--- src/rtl/fft_pipeline_controller.sv ---
`default_nettype none
// ============================================================================
// Module   : fft_pipeline_controller
// Purpose  : Sequencing for an S-stage radix-2 SDF FFT: butterfly selects,
//            twiddle addresses, output valid/framing and bit-reversed index.
// Revision : 1.0
// ============================================================================
module fft_pipeline_controller #(
    parameter int NFFT      = 64,
    parameter int STAGE_LAT = 2
) (
    input  logic                                     clk,
    input  logic                                     rst,
    input  logic                                     start_conv,
    input  logic                                     stop_conv,
    output logic                                     in_accept,
    output logic [$clog2(NFFT)-1:0]                  sel,
    output logic [$clog2(NFFT)*($clog2(NFFT)-1)-1:0] tw_addr,
    output logic                                     out_valid,
    output logic                                     out_frame_start,
    output logic [$clog2(NFFT)-1:0]                  out_index,
    output logic                                     busy
);

    localparam int c_S   = $clog2(NFFT);
    localparam int c_TW  = c_S - 1;
    localparam int c_LAT = (NFFT - 1) + c_S * STAGE_LAT;
    localparam int c_CW  = $clog2(c_LAT + 1);

    function automatic int stage_off(input int s);
        int acc;
        acc = 0;
        for (int j = 1; j < s; j++) acc += (NFFT >> j) + STAGE_LAT;
        return acc;
    endfunction

    typedef enum logic [1:0] {
        IDLE  = 2'd0,
        FILL  = 2'd1,
        RUN   = 2'd2,
        DRAIN = 2'd3
    } state_t;

    state_t            state_q, state_d;
    logic [c_S-1:0]    in_cnt_q, in_cnt_d;
    logic [c_S-1:0]    out_cnt_q, out_cnt_d;
    logic [c_S-1:0]    sel_dly_q;
    logic [15:0]       frames_in_q, frames_in_d;
    logic [15:0]       frames_out_q, frames_out_d;
    logic              stop_pend_q, stop_pend_d;
    logic              out_on_q, out_on_d;
    logic [c_CW-1:0]   cyc_q, cyc_d;

    logic [c_S-1:0]      w_sel;
    logic [c_S*c_TW-1:0] w_tw;
    logic [c_S-1:0]      w_rev;
    logic                w_busy, w_acc, w_in_wrap, w_out_wrap, w_last_in, w_last_out;

    assign w_busy     = (state_q != IDLE);
    assign w_acc      = (state_q == FILL) || (state_q == RUN);
    assign w_in_wrap  = (in_cnt_q == c_S'(NFFT - 1));
    assign w_out_wrap = out_on_q && (out_cnt_q == c_S'(NFFT - 1));
    assign w_last_in  = w_acc && stop_pend_q && w_in_wrap;
    // Frame counters only ever differ by in-flight frames; equality after
    // this output's increment means nothing is left in the pipe.
    assign w_last_out = w_out_wrap && (16'(frames_out_q + 16'd1) == frames_in_q);

    always_comb begin
        state_d      = state_q;
        stop_pend_d  = stop_pend_q;
        in_cnt_d     = in_cnt_q;
        cyc_d        = cyc_q;
        out_on_d     = out_on_q;
        out_cnt_d    = out_cnt_q;
        frames_in_d  = frames_in_q;
        frames_out_d = frames_out_q;

        if (w_busy) begin
            in_cnt_d = in_cnt_q + 1'b1;
            if (cyc_q != c_CW'(c_LAT)) cyc_d = cyc_q + 1'b1;
            if (cyc_q == c_CW'(c_LAT - 1)) out_on_d = 1'b1;
        end
        if (w_acc && stop_conv) stop_pend_d = 1'b1;
        if (w_acc && w_in_wrap) frames_in_d = frames_in_q + 16'd1;
        if (out_on_q) begin
            out_cnt_d = out_cnt_q + 1'b1;
            if (w_out_wrap) frames_out_d = frames_out_q + 16'd1;
        end

        case (state_q)
            IDLE: begin
                if (start_conv) begin
                    state_d     = FILL;
                    stop_pend_d = stop_conv;
                end
            end
            FILL: begin
                if (w_last_in) state_d = DRAIN;
                else if (cyc_q == c_CW'(c_LAT - 1)) state_d = RUN;
            end
            RUN: begin
                if (w_last_in) state_d = DRAIN;
            end
            DRAIN: begin
                if (w_last_out) begin
                    state_d     = IDLE;
                    stop_pend_d = 1'b0;
                    in_cnt_d    = '0;
                    cyc_d       = '0;
                    out_on_d    = 1'b0;
                end
            end
            default: state_d = IDLE;
        endcase
    end

    always_ff @(posedge clk) begin
        if (rst) begin
            state_q      <= IDLE;
            stop_pend_q  <= 1'b0;
            in_cnt_q     <= '0;
            cyc_q        <= '0;
            out_on_q     <= 1'b0;
            out_cnt_q    <= '0;
            frames_in_q  <= '0;
            frames_out_q <= '0;
            sel_dly_q    <= '0;
        end else begin
            state_q      <= state_d;
            stop_pend_q  <= stop_pend_d;
            in_cnt_q     <= in_cnt_d;
            cyc_q        <= cyc_d;
            out_on_q     <= out_on_d;
            out_cnt_q    <= out_cnt_d;
            frames_in_q  <= frames_in_d;
            frames_out_q <= frames_out_d;
            sel_dly_q    <= w_sel;
        end
    end

    // A stage stays quiet until the first sample has travelled OFF_s cycles.
    for (genvar gs = 1; gs <= c_S; gs++) begin : g_stage
        localparam int c_OFF = stage_off(gs);
        localparam int c_D   = NFFT >> gs;
        logic [c_S-1:0] w_c;
        logic           w_en;

        assign w_c           = in_cnt_q - c_S'(c_OFF % NFFT);
        assign w_en          = w_busy && (cyc_q >= c_CW'(c_OFF));
        assign w_sel[gs-1]   = w_en && w_c[c_S-gs];

        if (gs < c_S) begin : g_tw
            logic [c_S-1:0] w_m;
            assign w_m = (w_c - 1'b1) & c_S'(c_D - 1);
            assign w_tw[(gs-1)*c_TW +: c_TW] =
                (w_en && !sel_dly_q[gs-1]) ? c_TW'(w_m << (gs - 1)) : '0;
        end else begin : g_tw_tie
            assign w_tw[(gs-1)*c_TW +: c_TW] = '0;
        end
    end

    always_comb begin
        w_rev = '0;
        for (int i = 0; i < c_S; i++) w_rev[i] = out_cnt_q[c_S-1-i];
    end

    assign in_accept       = !rst && w_acc;
    assign busy            = !rst && w_busy;
    assign out_valid       = !rst && out_on_q;
    assign out_frame_start = out_valid && (out_cnt_q == '0);
    assign out_index       = out_valid ? w_rev : '0;
    assign sel             = rst ? '0 : w_sel;
    assign tw_addr         = rst ? '0 : w_tw;

endmodule
`default_nettype wire

--- config.mk ---
export PLATFORM = asap7
export DESIGN_NAME = fft_pipeline_controller
export DESIGN_NICKNAME = d
export VERILOG_FILES = /design/src/rtl/fft_pipeline_controller.sv
export SDC_FILE = /design/constraint.sdc
export NUM_CORES = 1
export LEC_CHECK = 0
export BUFFER_PORTS_ARGS = -buffer_cell BUFx2_ASAP7_75t_R
export CORE_MARGIN = 2
export CORE_UTILIZATION = 41
export CORNER = TC
export CTS_CLUSTER_SIZE = 25
export DETAILED_ROUTE_END_ITERATION = 8
export PLACE_DENSITY = 0.62
export REMOVE_ABC_BUFFERS = 1
export SYNTH_ARGS = -nofsm -noshare
export SYNTH_HDL_FRONTEND = slang
export SYNTH_SLANG_ARGS = --single-unit
export TNS_END_PERCENT = 1
--- constraint.sdc ---
# times in ps, capacitances in fF
create_clock -name clk -period 570 [get_ports clk]
set_input_delay 28.5 -clock clk [delete_from_list [all_inputs] [get_ports clk]]
set_output_delay 28.5 -clock clk [all_outputs]
set_load 1 [all_outputs]
# After elaboration in Yosys (flattened, before gate mapping)
# Cells that the tools add are included.
[word_totals]
ff_bits = 60
in_bits = 4
output_inout_bits = 46
word_cells = 108
[classes]
add_sub_neg = 15
order_cmp = 5
eq_ne = 12
muxes = 29
n_reduce_logical = 38
[ops]
columns = ["op", "n"]
rows = [
  ["16-bit by 1-bit adder with 16-bit output (second input constant)", 2],
  ["6-bit 2-to-1 mux", 5],
  ["7-bit 2-to-1 mux", 4],
  ["1-bit logical AND", 26],
  ["25-bit 2-to-1 mux", 1],
  ["5-bit 2-to-1 mux", 5],
  ["7-bit by 6-bit greater-or-equal comparator with 1-bit output (second input constant)", 3],
  ["16-bit equality test", 1],
  ["7-bit greater-or-equal comparator (second input constant)", 2],
  ["6-bit by 1-bit adder with 6-bit output (second input constant)", 2],
  ["6-bit equality test (second input constant)", 2],
  ["2-bit 2-to-1 mux", 5],
  ["2-bit case mux with 4 select lines", 1],
  ["7-bit by 1-bit adder with 7-bit output (second input constant)", 1],
  ["7-bit equality test (second input constant)", 1],
  ["1-bit 2-to-1 mux", 7],
  ["7-bit inequality test (second input constant)", 1],
  ["1-bit zero test", 6],
  ["6-bit zero test", 1],
  ["2-bit inequality test (second input constant)", 3],
  ["5-bit by 1-bit subtractor with 5-bit output (second input constant)", 1],
  ["5-bit by 2-bit subtractor with 5-bit output (second input constant)", 1],
  ["2-bit equality test (second input constant)", 2],
  ["4-bit AND reduction", 1],
  ["other kinds (13)", 15],
]

# Depth between registers and ports, before layout
# Gate-level depths: netlist (run 1).
[depth]
ltp_word = 6
depth_mapped = 10
ltp_nobuf = 7

# Worst setup path after synthesis (run 1)
# No wires, ideal clock.
[synth_timing]
path_type = "flip-flop to flip-flop"
start = "register in_cnt_q[1]"
end = "register frames_in_q[15]"
setup_time_ps = 14.8
arrival_time_ps = 404.8
required_time_ps = 555.2
slack_ps = 150.4
path_stages_with_launch = 10
n_path_buf = 2
synth_period_minus_slack_ps = 419.6
cell_sequence = "DFFHQNx1 -> BUFx4f -> OR4x1 -> OR5x1 -> OR4x1 -> OR5x1 -> BUFx3 -> OR5x1 -> XOR2x2 -> AND2x4"
[synth_via]
elab_chain_len = 2
[synth_lines]
columns = ["item", "line_no", "source"]
rows = [
  ["start: declaration", "45", "logic [c_S-1:0] in_cnt_q, in_cnt_d;"],
  ["start signal: assignment", "131", "in_cnt_q <= in_cnt_d;"],
  ["6-bit equality test", "61", "assign w_in_wrap = (in_cnt_q == c_S'(NFFT - 1));"],
  ["1-bit logical AND", "84", "if (w_acc && w_in_wrap) frames_in_d = frames_in_q + 16'd1;"],
  ["end signal: assignment", "135", "frames_in_q <= frames_in_d;"],
  ["end: declaration", "48", "logic [15:0] frames_in_q, frames_in_d;"],
]
# Every way passes these cells.
# A chain may end at the register's enable or synchronous reset.

# Final worst setup path (run 1)
# Ends and elaborated chain as after synthesis.

==> results.sh, run 1 <==
export IMPL_status="finished clean"
export IMPL_cpLargestDelayFamily="simple AND/OR/NAND/NOR gates"
export IMPL_crit_cells=7
export IMPL_nets=445
export IMPL_detail_route_wl_per_cell_um=1.772
export IMPL_port_buffers=34
export IMPL_final_cell_mix="DFFHQNx1 (60), AND3x1 (55), BUFx2 (38), NAND2x1 (33), OR3x1 (29)"
export IMPL_cts_sinks=60
export IMPL_synthArstFlopShare_pct=0
export IMPL_critPathKind="flop to flop"
export IMPL_drive_gt1_share_pct=33.33
export IMPL_gp_congestion=0.5273
export IMPL_start_util_pct=41.90
export IMPL_fin_crit_sh_pct=80.49
export IMPL_powerDensity_nw_per_um2=4095
export IMPL_intPower_w=0.0001772
export IMPL_cap_violations=0
export IMPL_pin_count=50
export IMPL_die_x_um=15.25
export IMPL_wl_m4_um=55
export IMPL_placed_area_um2=54.79
export IMPL_path_clk_slew_ps=21
export IMPL_regToRegStartpoint="in_cnt_q[1]"
export IMPL_area_delta_synth_final_pct=9.000
export IMPL_fp_dieH_um=15.25
export IMPL_vias_per_cell=6.597
export IMPL_grt_pass1_vias=3160
export IMPL_skew_ps=4.834
export IMPL_power_w=0.0002314
export IMPL_fillCellCount=617
export IMPL_routed_wl_um=932
export IMPL_seqPwrFrac_pct=54.8
export IMPL_hold_viol_final=0
export IMPL_ir_drop_mv=2.403
export IMPL_min_from="start_conv"
export IMPL_root_buffer="BUFx4"
export IMPL_drt_iter0_markers=90
export IMPL_yosys_warnings=1
export IMPL_cts_tree="built"
export IMPL_hp_class="input pin to flop"
export IMPL_route_m3_wl_um=428
export IMPL_synth_area_per_cell_um2=0.1255
export IMPL_startpoint="in_cnt_q[1]"
export IMPL_grt_max_degree=42
export IMPL_crit_end="frames_in_q[15]"
export IMPL_finalSetupTns_ps=0
export IMPL_cp_arrival_ps=508
export IMPL_crit_path_end_kind="flop"
export IMPL_drt_pass1_iter_count=3
export IMPL_worstReg2RegEnd="frames_in_q[15]"
export IMPL_post_dp_hpwl_um=698.2
export IMPL_rr_worst_depth=7
export IMPL_synth_area_um2=51.85
export IMPL_max_freq_mhz=2180
export IMPL_crit_slowest_cell="DFFHQNx1"
export IMPL_rsz0062_at_grt="false"
export IMPL_cpPeakStageDelay_ps=87
export IMPL_fp_coreArea_um2=123.7
export IMPL_synth_seq_cells=60
export IMPL_synth_distinct_cells=28
export IMPL_swShare_pct=23.40
export IMPL_rows=41
export IMPL_die_area_um2=232.4
export IMPL_p_sw_w=0.00005415
export IMPL_wl_m2_um=417
export IMPL_tightest_slew_ps=108.1
export IMPL_startpoint_type="flop"
export IMPL_min_period_ps=458.8
export IMPL_dr_total_vias=3470
export IMPL_grt_overflow=0
export IMPL_top_layer="M5"
export IMPL_layout_commonest_cell="DFFHQNx1"
export IMPL_slew_violations=0
export IMPL_cts_buffer_depth=2
export IMPL_drc=0
export IMPL_netlist_instances=413
export IMPL_p_leak_nw=54.17
export IMPL_final_area_um2=56.51
export IMPL_h_tree_depth=3
export IMPL_finalSetupViolCount=0
export IMPL_slew_headroom_pct=66.21
export IMPL_cts_resized_gates=0
export IMPL_path_common_cell="OR5x1"
export IMPL_required_ps=619
export IMPL_insertion_delay_ps=62
export IMPL_clkPwrFrac_pct=38.1
export IMPL_numCtsBuffers=9
export IMPL_crit_chain="OR4x1, OR5x1, OR4x1, OR5x1, OR5x1, XOR2x2, AND2x4"
export IMPL_drtAntennaViolNets=0
export IMPL_rrSetupSlack_ps=111
export IMPL_n_antenna_cell=0
export IMPL_crit_fanout=10
export IMPL_cp_num_buf_inv=0
export IMPL_comb_power_share_pct=7.1
export IMPL_ys_seq_area_share_pct=33.75
export IMPL_grtUsageTotal_pct=4.863
export IMPL_synth_ff_type="DFFHQNx1"
export IMPL_grt_pass1_wl_um=1501
==> worst min-delay path: stages <==
cell	delay (ps)
BUFx2	17
AOI21x1	12
OAI21x1	7
AOI21x1	8
BUFx2	17
==> layer usage <==
layer | global-route usage (%) | vias up
M7 | 0 | -
M6 | 0 | 0
M5 | 1.377 | 0
M4 | 1.657 | 34
M3 | 9.269 | 146
M2 | 11.43 | 1854
M1 | - | 1436
==> worst min path at each step <==
| stage | endpoint | cells after the start |
|---|---|---|
| floorplan | stop_pend_q | 1 |
| global placement | stop_pend_q | 2 |
| detailed placement | stop_pend_q | 2 |
| CTS | stop_pend_q | 5 |
| global route | stop_pend_q | 5 |
| finish | stop_pend_q | 5 |
==> power groups by stage <==
stage | Clock (W) | Combinational, W | Sequential (W)
2_1_floorplan | 0 | 0.0000118 | 0.000133
4_1_cts | 0.0000894 | 0.0000166 | 0.000127
5_1_grt | 0.0000938 | 0.0000176 | 0.000127
6_report | 0.0000881 | 0.0000165 | 0.000127
3_5_place_dp | 0 | 0.0000161 | 0.000132
3_3_place_gp | 0 | 0.0000160 | 0.000132
==> kinds of logic (layout without fill, tap and decap cells) <==
family | Yosys count | after routing | synth area share, %
DFF | 60 | 60 | 33.75
xor gates and xnor gates | 40 | 40 | 12.37
and+or+nand+nor | 200 | 200 | 35.18
other | 1 | 15 | 0.08436
buffers and inverters | 61 | 78 | 7.508
AOI/OAI and AO/OA | 51 | 51 | 11.11
==> repair_timing <==
action | 4_1_cts | 5_1_grt
endpoints found under the hold margin | 1 | 0
setup endpoints to repair | 0 | 0
setup buffers | 0 | 0
hold buffers | 3 | 0
==> cell usage after synthesis (all sizes together), types with 3 or more instances <==
library cell	n	share of area [%]
XOR2	19	5.9
XNOR2	21	6.5
BUF	38	5.6
OA21	9	1.8
INV	23	1.9
AND4	3	0.59
AND3	55	9.3
OA211	8	1.8
NOR2	17	2.9
OR2	16	2.7
AO21	8	1.3
AND2	19	3.3
OR5	7	1.6
DFFHQN	60	34
OR3	29	4.9
OAI21	15	3.4
AOI21	7	1.6
OR4	18	3.5
NAND2	33	5.6
==> state kept, by name, summed over array words and instances, names as in the netlist <==
register	flops
state_q	2
frames_in_q	16
frames_out_q	16
stop_pend_q	1
out_on_q	1
in_cnt_q	6
cyc_q	7
sel_dly_q	5
out_cnt_q	6
==> cell type report <==
class,count,area (um^2),share of cell area (%)
clock buffer,13,1.429,2.528
multi-input combinational,291,30.41,53.82
inverter,23,1.006,1.780
timing repair buffer,41,3.047,5.392
clock inverter,1,0.07290,0.1290
tie,15,0.6561,1.161
tap,82,2.391,4.231
sequential,60,17.50,30.96
==> stage by stage <==
step | hold WS, ps | cells | utilization [%] | setup slack [ps]
final | 13.90 | 526 | 45.67 | 111.2
after detailed placement | 52.82 | 509 | 44.28 | 111.8
after CTS | 12.26 | 526 | 45.67 | 111.1
after global routing | 12.61 | 526 | 45.67 | 97.51
after floorplan | 23.21 | 389 | - | 121.1
after global placement | 51.83 | 509 | 44.28 | 114.6
No activity file was read; power rests on OpenSTA's default activity.
==> run 2: changes to the inputs <==
Clock period 570 ps to 425 ps, I/O delays scaled along.
==> results.sh, run 2 (synthesized netlist as in run 1, its figures left out) <==
export IMPL_fp_dieH_um=15.25
export IMPL_crit_chain="OR4x1, OR5x1, OR4x1, OR5x2, OR5x1, XOR2x2, AND2x4"
export IMPL_die_area_um2=232.4
export IMPL_crit_fanout=8
export IMPL_max_freq_mhz=2432
export IMPL_crit_path_end_kind="flop"
export IMPL_rsz0062_at_grt="false"
export IMPL_p_leak_nw=57.86
export IMPL_grt_overflow=0
export IMPL_drt_iter0_markers=65
export IMPL_insertion_delay_ps=62
export IMPL_rows=41
export IMPL_status="finished clean"
export IMPL_path_clk_slew_ps=19
export IMPL_regToRegStartpoint="in_cnt_q[2]"
export IMPL_ir_drop_mv=3.061
export IMPL_skew_ps=4.052
export IMPL_dr_total_vias=3441
export IMPL_drc=0
export IMPL_hold_path_end="stop_pend_q"
export IMPL_post_dp_hpwl_um=727.3
export IMPL_cap_violations=0
export IMPL_crit_slowest_cell="OR5x2"
export IMPL_gp_congestion=0.5343
export IMPL_required_ps=475
export IMPL_postCtsSetupBuffers=0
export IMPL_hp_class="input pin to flop"
export IMPL_min_from="start_conv"
export IMPL_h_tree_depth=3
export IMPL_grt_pass1_vias=3259
export IMPL_fin_crit_sh_pct=96.74
export IMPL_rr_worst_depth=7
export IMPL_area_delta_synth_final_pct=12.23
export IMPL_die_x_um=15.25
export IMPL_hold_viol_final=0
export IMPL_port_buffers=34
export IMPL_rrSetupSlack_ps=14
export IMPL_pin_count=50
export IMPL_start_util_pct=41.90
export IMPL_detail_route_wl_per_cell_um=1.731
export IMPL_nets=462
export IMPL_fp_coreArea_um2=123.7
export IMPL_tightest_slew_ps=141.5
export IMPL_powerDensity_nw_per_um2=5519
export IMPL_fillCellCount=637
export IMPL_vias_per_cell=6.337
export IMPL_root_buffer="BUFx4"
export IMPL_reg_largest_list="frames_in_q: 16 flops, frames_out_q: 16 flops, cyc_q: 7 flops"
export IMPL_placed_area_um2=56.28
export IMPL_finalSetupViolCount=0
export IMPL_cp_arrival_ps=461
export IMPL_min_period_ps=411.1
export IMPL_worstReg2RegEnd="frames_in_q[15]"
export IMPL_numCtsBuffers=9
export IMPL_cts_buffer_depth=2
export IMPL_power_w=0.0003212
export IMPL_grt_max_degree=23
export IMPL_slew_headroom_pct=55.79
export IMPL_cts_tree="built"
export IMPL_routed_wl_um=940
export IMPL_drtAntennaViolNets=0
export IMPL_slew_violations=0
export IMPL_drt_pass1_iter_count=4
export IMPL_grt_pass1_wl_um=1524
export IMPL_final_cell_mix="DFFHQNx1 (60), AND3x1 (55), BUFx2 (37), NAND2x1 (33), OR3x1 (29)"
export IMPL_holdPathStages=5
export IMPL_layout_commonest_cell="DFFHQNx1"
export IMPL_cpPeakStageDelay_ps=74
export IMPL_startpoint_type="flop"
export IMPL_finalSetupTns_ps=0
export IMPL_critPathKind="flop to flop"
export IMPL_cts_sinks=60
export IMPL_final_area_um2=58.19
export IMPL_grtUsageTotal_pct=5.031
export IMPL_n_antenna_cell=0
export IMPL_drive_gt1_share_pct=36.01
[run 2: cell count changes in the layout (fill, tap and decap cells not counted), sizes merged]
cell / previous run / this run
BUF: 54 / 72
INV: 24 / 23
[run 2: final cells by class]
cell class	count	area [um^2]	area share, %
well taps	82	2.391	4.109
inverters	23	1.006	1.729
tie cells	15	0.6561	1.128
clock buffers	14	1.677	2.881
multi-input cells	291	30.43	52.29
flip-flops and latches	60	17.50	30.07
repair buffers	58	4.534	7.793
[run 2: stage by stage]
| step | worst slack [ps] | util (%) | std cells | hold slack [ps] |
|---|---|---|---|---|
| final | 13.87 | 47.02 | 543 | 7.246 |
| after floorplan | -23.85 | - | 389 | 15.96 |
| after global placement | 12.36 | 45.48 | 526 | 43.15 |
| after CTS | 11.25 | 47.01 | 543 | 4.604 |
| after detailed placement | 8.970 | 45.48 | 526 | 43.89 |
| after global routing | 3.687 | 47.02 | 543 | 4.843 |
[run 2: report_power, final]
part / internal, W / leakage, nW / switching (W)
logic: 0.0000107 / 42.6 / 0.0000130
clock network: 0.0000703 / 2.10 / 0.0000577
registers: 0.000168 / 13.2 / 0.00000117
[run 2: critical path: cells and delay by family (launching register included)]
family / cells / cell delay, ps
AND/OR/NAND/NOR: 6 / 305
flip-flops: 1 / 55
XOR/XNOR: 1 / 38
[run 2: worst max path at each step]
stage / start / to / slack (ps) / cells after the start
finish: in_cnt_q[2] / frames_in_q[15] / 14 / 7
global route: in_cnt_q[2] / frames_in_q[15] / 4 / 7
CTS: in_cnt_q[1] / frames_in_q[15] / 11 / 7
detailed placement: in_cnt_q[2] / frames_in_q[15] / 9 / 7
global placement: in_cnt_q[1] / frames_in_q[15] / 12 / 7
floorplan: in_cnt_q[0] / frames_in_q[15] / -24 / 7
[run 2: repair_timing]
item                       4_1_cts  5_1_grt
hold endpoints to repair         1        0
setup endpoints to repair        0        1
hold buffers                     3        0
gates resized for setup          0        1
[run 2: per-layer routing]
layer | vias to the layer above | routed length (um) | global-route usage, %
M4 | 27 | 61 | 2.391
M6 | 0 | 0 | 0
M7 | - | 0 | 0
M2 | 1829 | 386 | 10.79
M1 | 1470 | - | -
M5 | 0 | 22 | 1.007
M3 | 115 | 470 | 10.25
==> run 3: changes to the inputs <==
Settings changed: CORE_ASPECT_RATIO set to 0.75, TNS_END_PERCENT 1 to not set.
==> results.sh, run 3 (synthesized netlist as in run 1, its figures left out) <==
export IMPL_status="finished clean"
export IMPL_numCtsBuffers=9
export IMPL_required_ps=476
export IMPL_setup_slack_ps=10.13
export IMPL_tightest_slew_ps=104.6
export IMPL_post_dp_hpwl_um=725
export IMPL_wl_m4_um=84
export IMPL_p_sw_w=0.00008203
export IMPL_layout_commonest_cell="DFFHQNx1"
export IMPL_slew_violations=0
export IMPL_grtUsageTotal_pct=5.048
export IMPL_hp_class="input pin to flop"
export IMPL_slew_headroom_pct=67.30
export IMPL_pin_count=50
export IMPL_utilization_pct=48.81
export IMPL_startpoint_type="flop"
export IMPL_die_x_um=16.98
export IMPL_drtAntennaViolNets=0
export IMPL_skew_ps=4.008
export IMPL_wl_m2_um=469
export IMPL_grt_pass1_vias=3134
export IMPL_clkPwrFrac_pct=53.6
export IMPL_post_place_ws_ps=4.069
export IMPL_crit_fanout=8
export IMPL_crit_path_end_kind="flop"
export IMPL_intPower_w=0.0003335
export IMPL_multi_input_area_um2=30.43
export IMPL_drt_iter0_markers=92
export IMPL_path_clk_slew_ps=22
export IMPL_detail_route_wl_per_cell_um=1.807
export IMPL_finalSetupViolCount=0
export IMPL_h_tree_depth=3
export IMPL_comb_power_share_pct=5.7
export IMPL_cp_arrival_ps=466
export IMPL_root_buffer="BUFx4"
export IMPL_port_buffers=34
export IMPL_drc=0
export IMPL_dr_total_vias=3604
export IMPL_cts_tree="built"
export IMPL_nets=464
export IMPL_finalSetupTns_ps=0
export IMPL_fp_coreArea_um2=122.0
export IMPL_cts_buffer_depth=2
export IMPL_routed_wl_um=967
export IMPL_powerDensity_nw_per_um2=6981
export IMPL_start_util_pct=42.51
export IMPL_cap_violations=0
export IMPL_reg_largest_list="frames_in_q: 16 flops, frames_out_q: 16 flops, cyc_q: 7 flops"
export IMPL_grt_max_degree=42
export IMPL_postCtsSetupBuffers=0
export IMPL_regArea_um2=17.50
export IMPL_min_period_ps=414.9
export IMPL_insertion_delay_ps=63
export IMPL_critPathKind="flop to flop"
export IMPL_power_w=0.0004156
export IMPL_vias_per_cell=6.736
export IMPL_rows=35
export IMPL_gp_congestion=0.5472
export IMPL_hold_viol_final=0
export IMPL_rsz0062_at_grt="false"
export IMPL_seqPwrFrac_pct=40.6
export IMPL_p_leak_nw=60.87
export IMPL_drive_gt1_share_pct=36.56
export IMPL_die_area_um2=233.3
export IMPL_grt_overflow=0
export IMPL_grt_pass1_wl_um=1557
export IMPL_fin_crit_sh_pct=97.62
export IMPL_swShare_pct=19.74
export IMPL_ir_drop_mv=2.846
export IMPL_fillCellCount=615
export IMPL_fp_dieH_um=13.74
export IMPL_cts_sinks=60
export IMPL_route_m3_wl_um=390
export IMPL_final_cell_mix="DFFHQNx1 (60), AND3x1 (55), BUFx2 (37), NAND2x1 (33), OR3x1 (29)"
export IMPL_n_antenna_cell=0
export IMPL_drt_pass1_iter_count=2
export IMPL_max_freq_mhz=2410
export IMPL_area_delta_synth_final_pct=14.82
==> run 3: changes by cell type in the layout (fill, tap and decap cells not counted), sizes merged <==
cell  before  now
BUF       72   76
==> run 3: stage by stage <==
| stage | cell area (um^2) | std cells | hold slack, ps |
|---|---|---|---|
| after global routing | 59.53 | 535 | 3.390 |
| after floorplan | 49.57 | 389 | 15.96 |
| final | 59.53 | 535 | 4.386 |
| after global placement | 56.10 | 516 | 43.08 |
| after detailed placement | 56.10 | 516 | 43.31 |
| after CTS | 59.52 | 535 | 2.333 |
==> run 3: what timing repair did <==
action	CTS	global route
gates resized for setup	0	1
hold buffers	3	0
setup endpoints to repair	0	1
endpoints found under the hold margin	1	0
==> run 3: path summary, 6_finish.rpt <==
check                            startpoint         endpoint  slack, ps  cells past startpoint
worst max register to register  in_cnt_q[2]  frames_in_q[15]         10                      7
worst min-delay path             start_conv      stop_pend_q          4                      5
worst min register to register  in_cnt_q[5]     sel_dly_q[0]         71                      2
worst max-delay path            in_cnt_q[2]  frames_in_q[15]         10                      7
==> run 3: critical path, stage by stage, from the launching register on <==
cell	delay [ps]
DFFHQNx1	56
OR4x1	44
OR5x1	63
OR4x1	52
OR5x2	73
OR5x1	57
XOR2x2	38
AND2x4	18
==> run 3: power by group through the flow <==
| stage | registers, W | clock network (W) | logic, W |
|---|---|---|---|
| after detailed placement | 0.000176 | 0 | 0.0000231 |
| after CTS | 0.000169 | 0.000225 | 0.0000237 |
| after global routing | 0.000169 | 0.000230 | 0.0000254 |
| final | 0.000169 | 0.000223 | 0.0000238 |
| after global placement | 0.000176 | 0 | 0.0000231 |
| after floorplan | 0.000178 | 0 | 0.0000158 |
==> run 3: final cells by class <==
cell class	instances	area share, %
multi-input cells	291	51.11
repair buffers	60	7.911
well taps	70	3.429
flip-flops and latches	60	29.39
tie cells	15	1.102
inverters	23	1.690
clock buffers	16	5.364
==> run 3: per-layer routing <==
| metal | up-vias | share of wire [%] | track usage [%] |
|---|---|---|---|
| M1 | 1476 | - | - |
| M2 | 1935 | 49 | 13.42 |
| M3 | 152 | 40 | 7.871 |
| M4 | 41 | 8.7 | 2.396 |
| M5 | 0 | 2.3 | 1.269 |
| M6 | 0 | 0 | 0 |
| M7 | - | 0 | 0 |
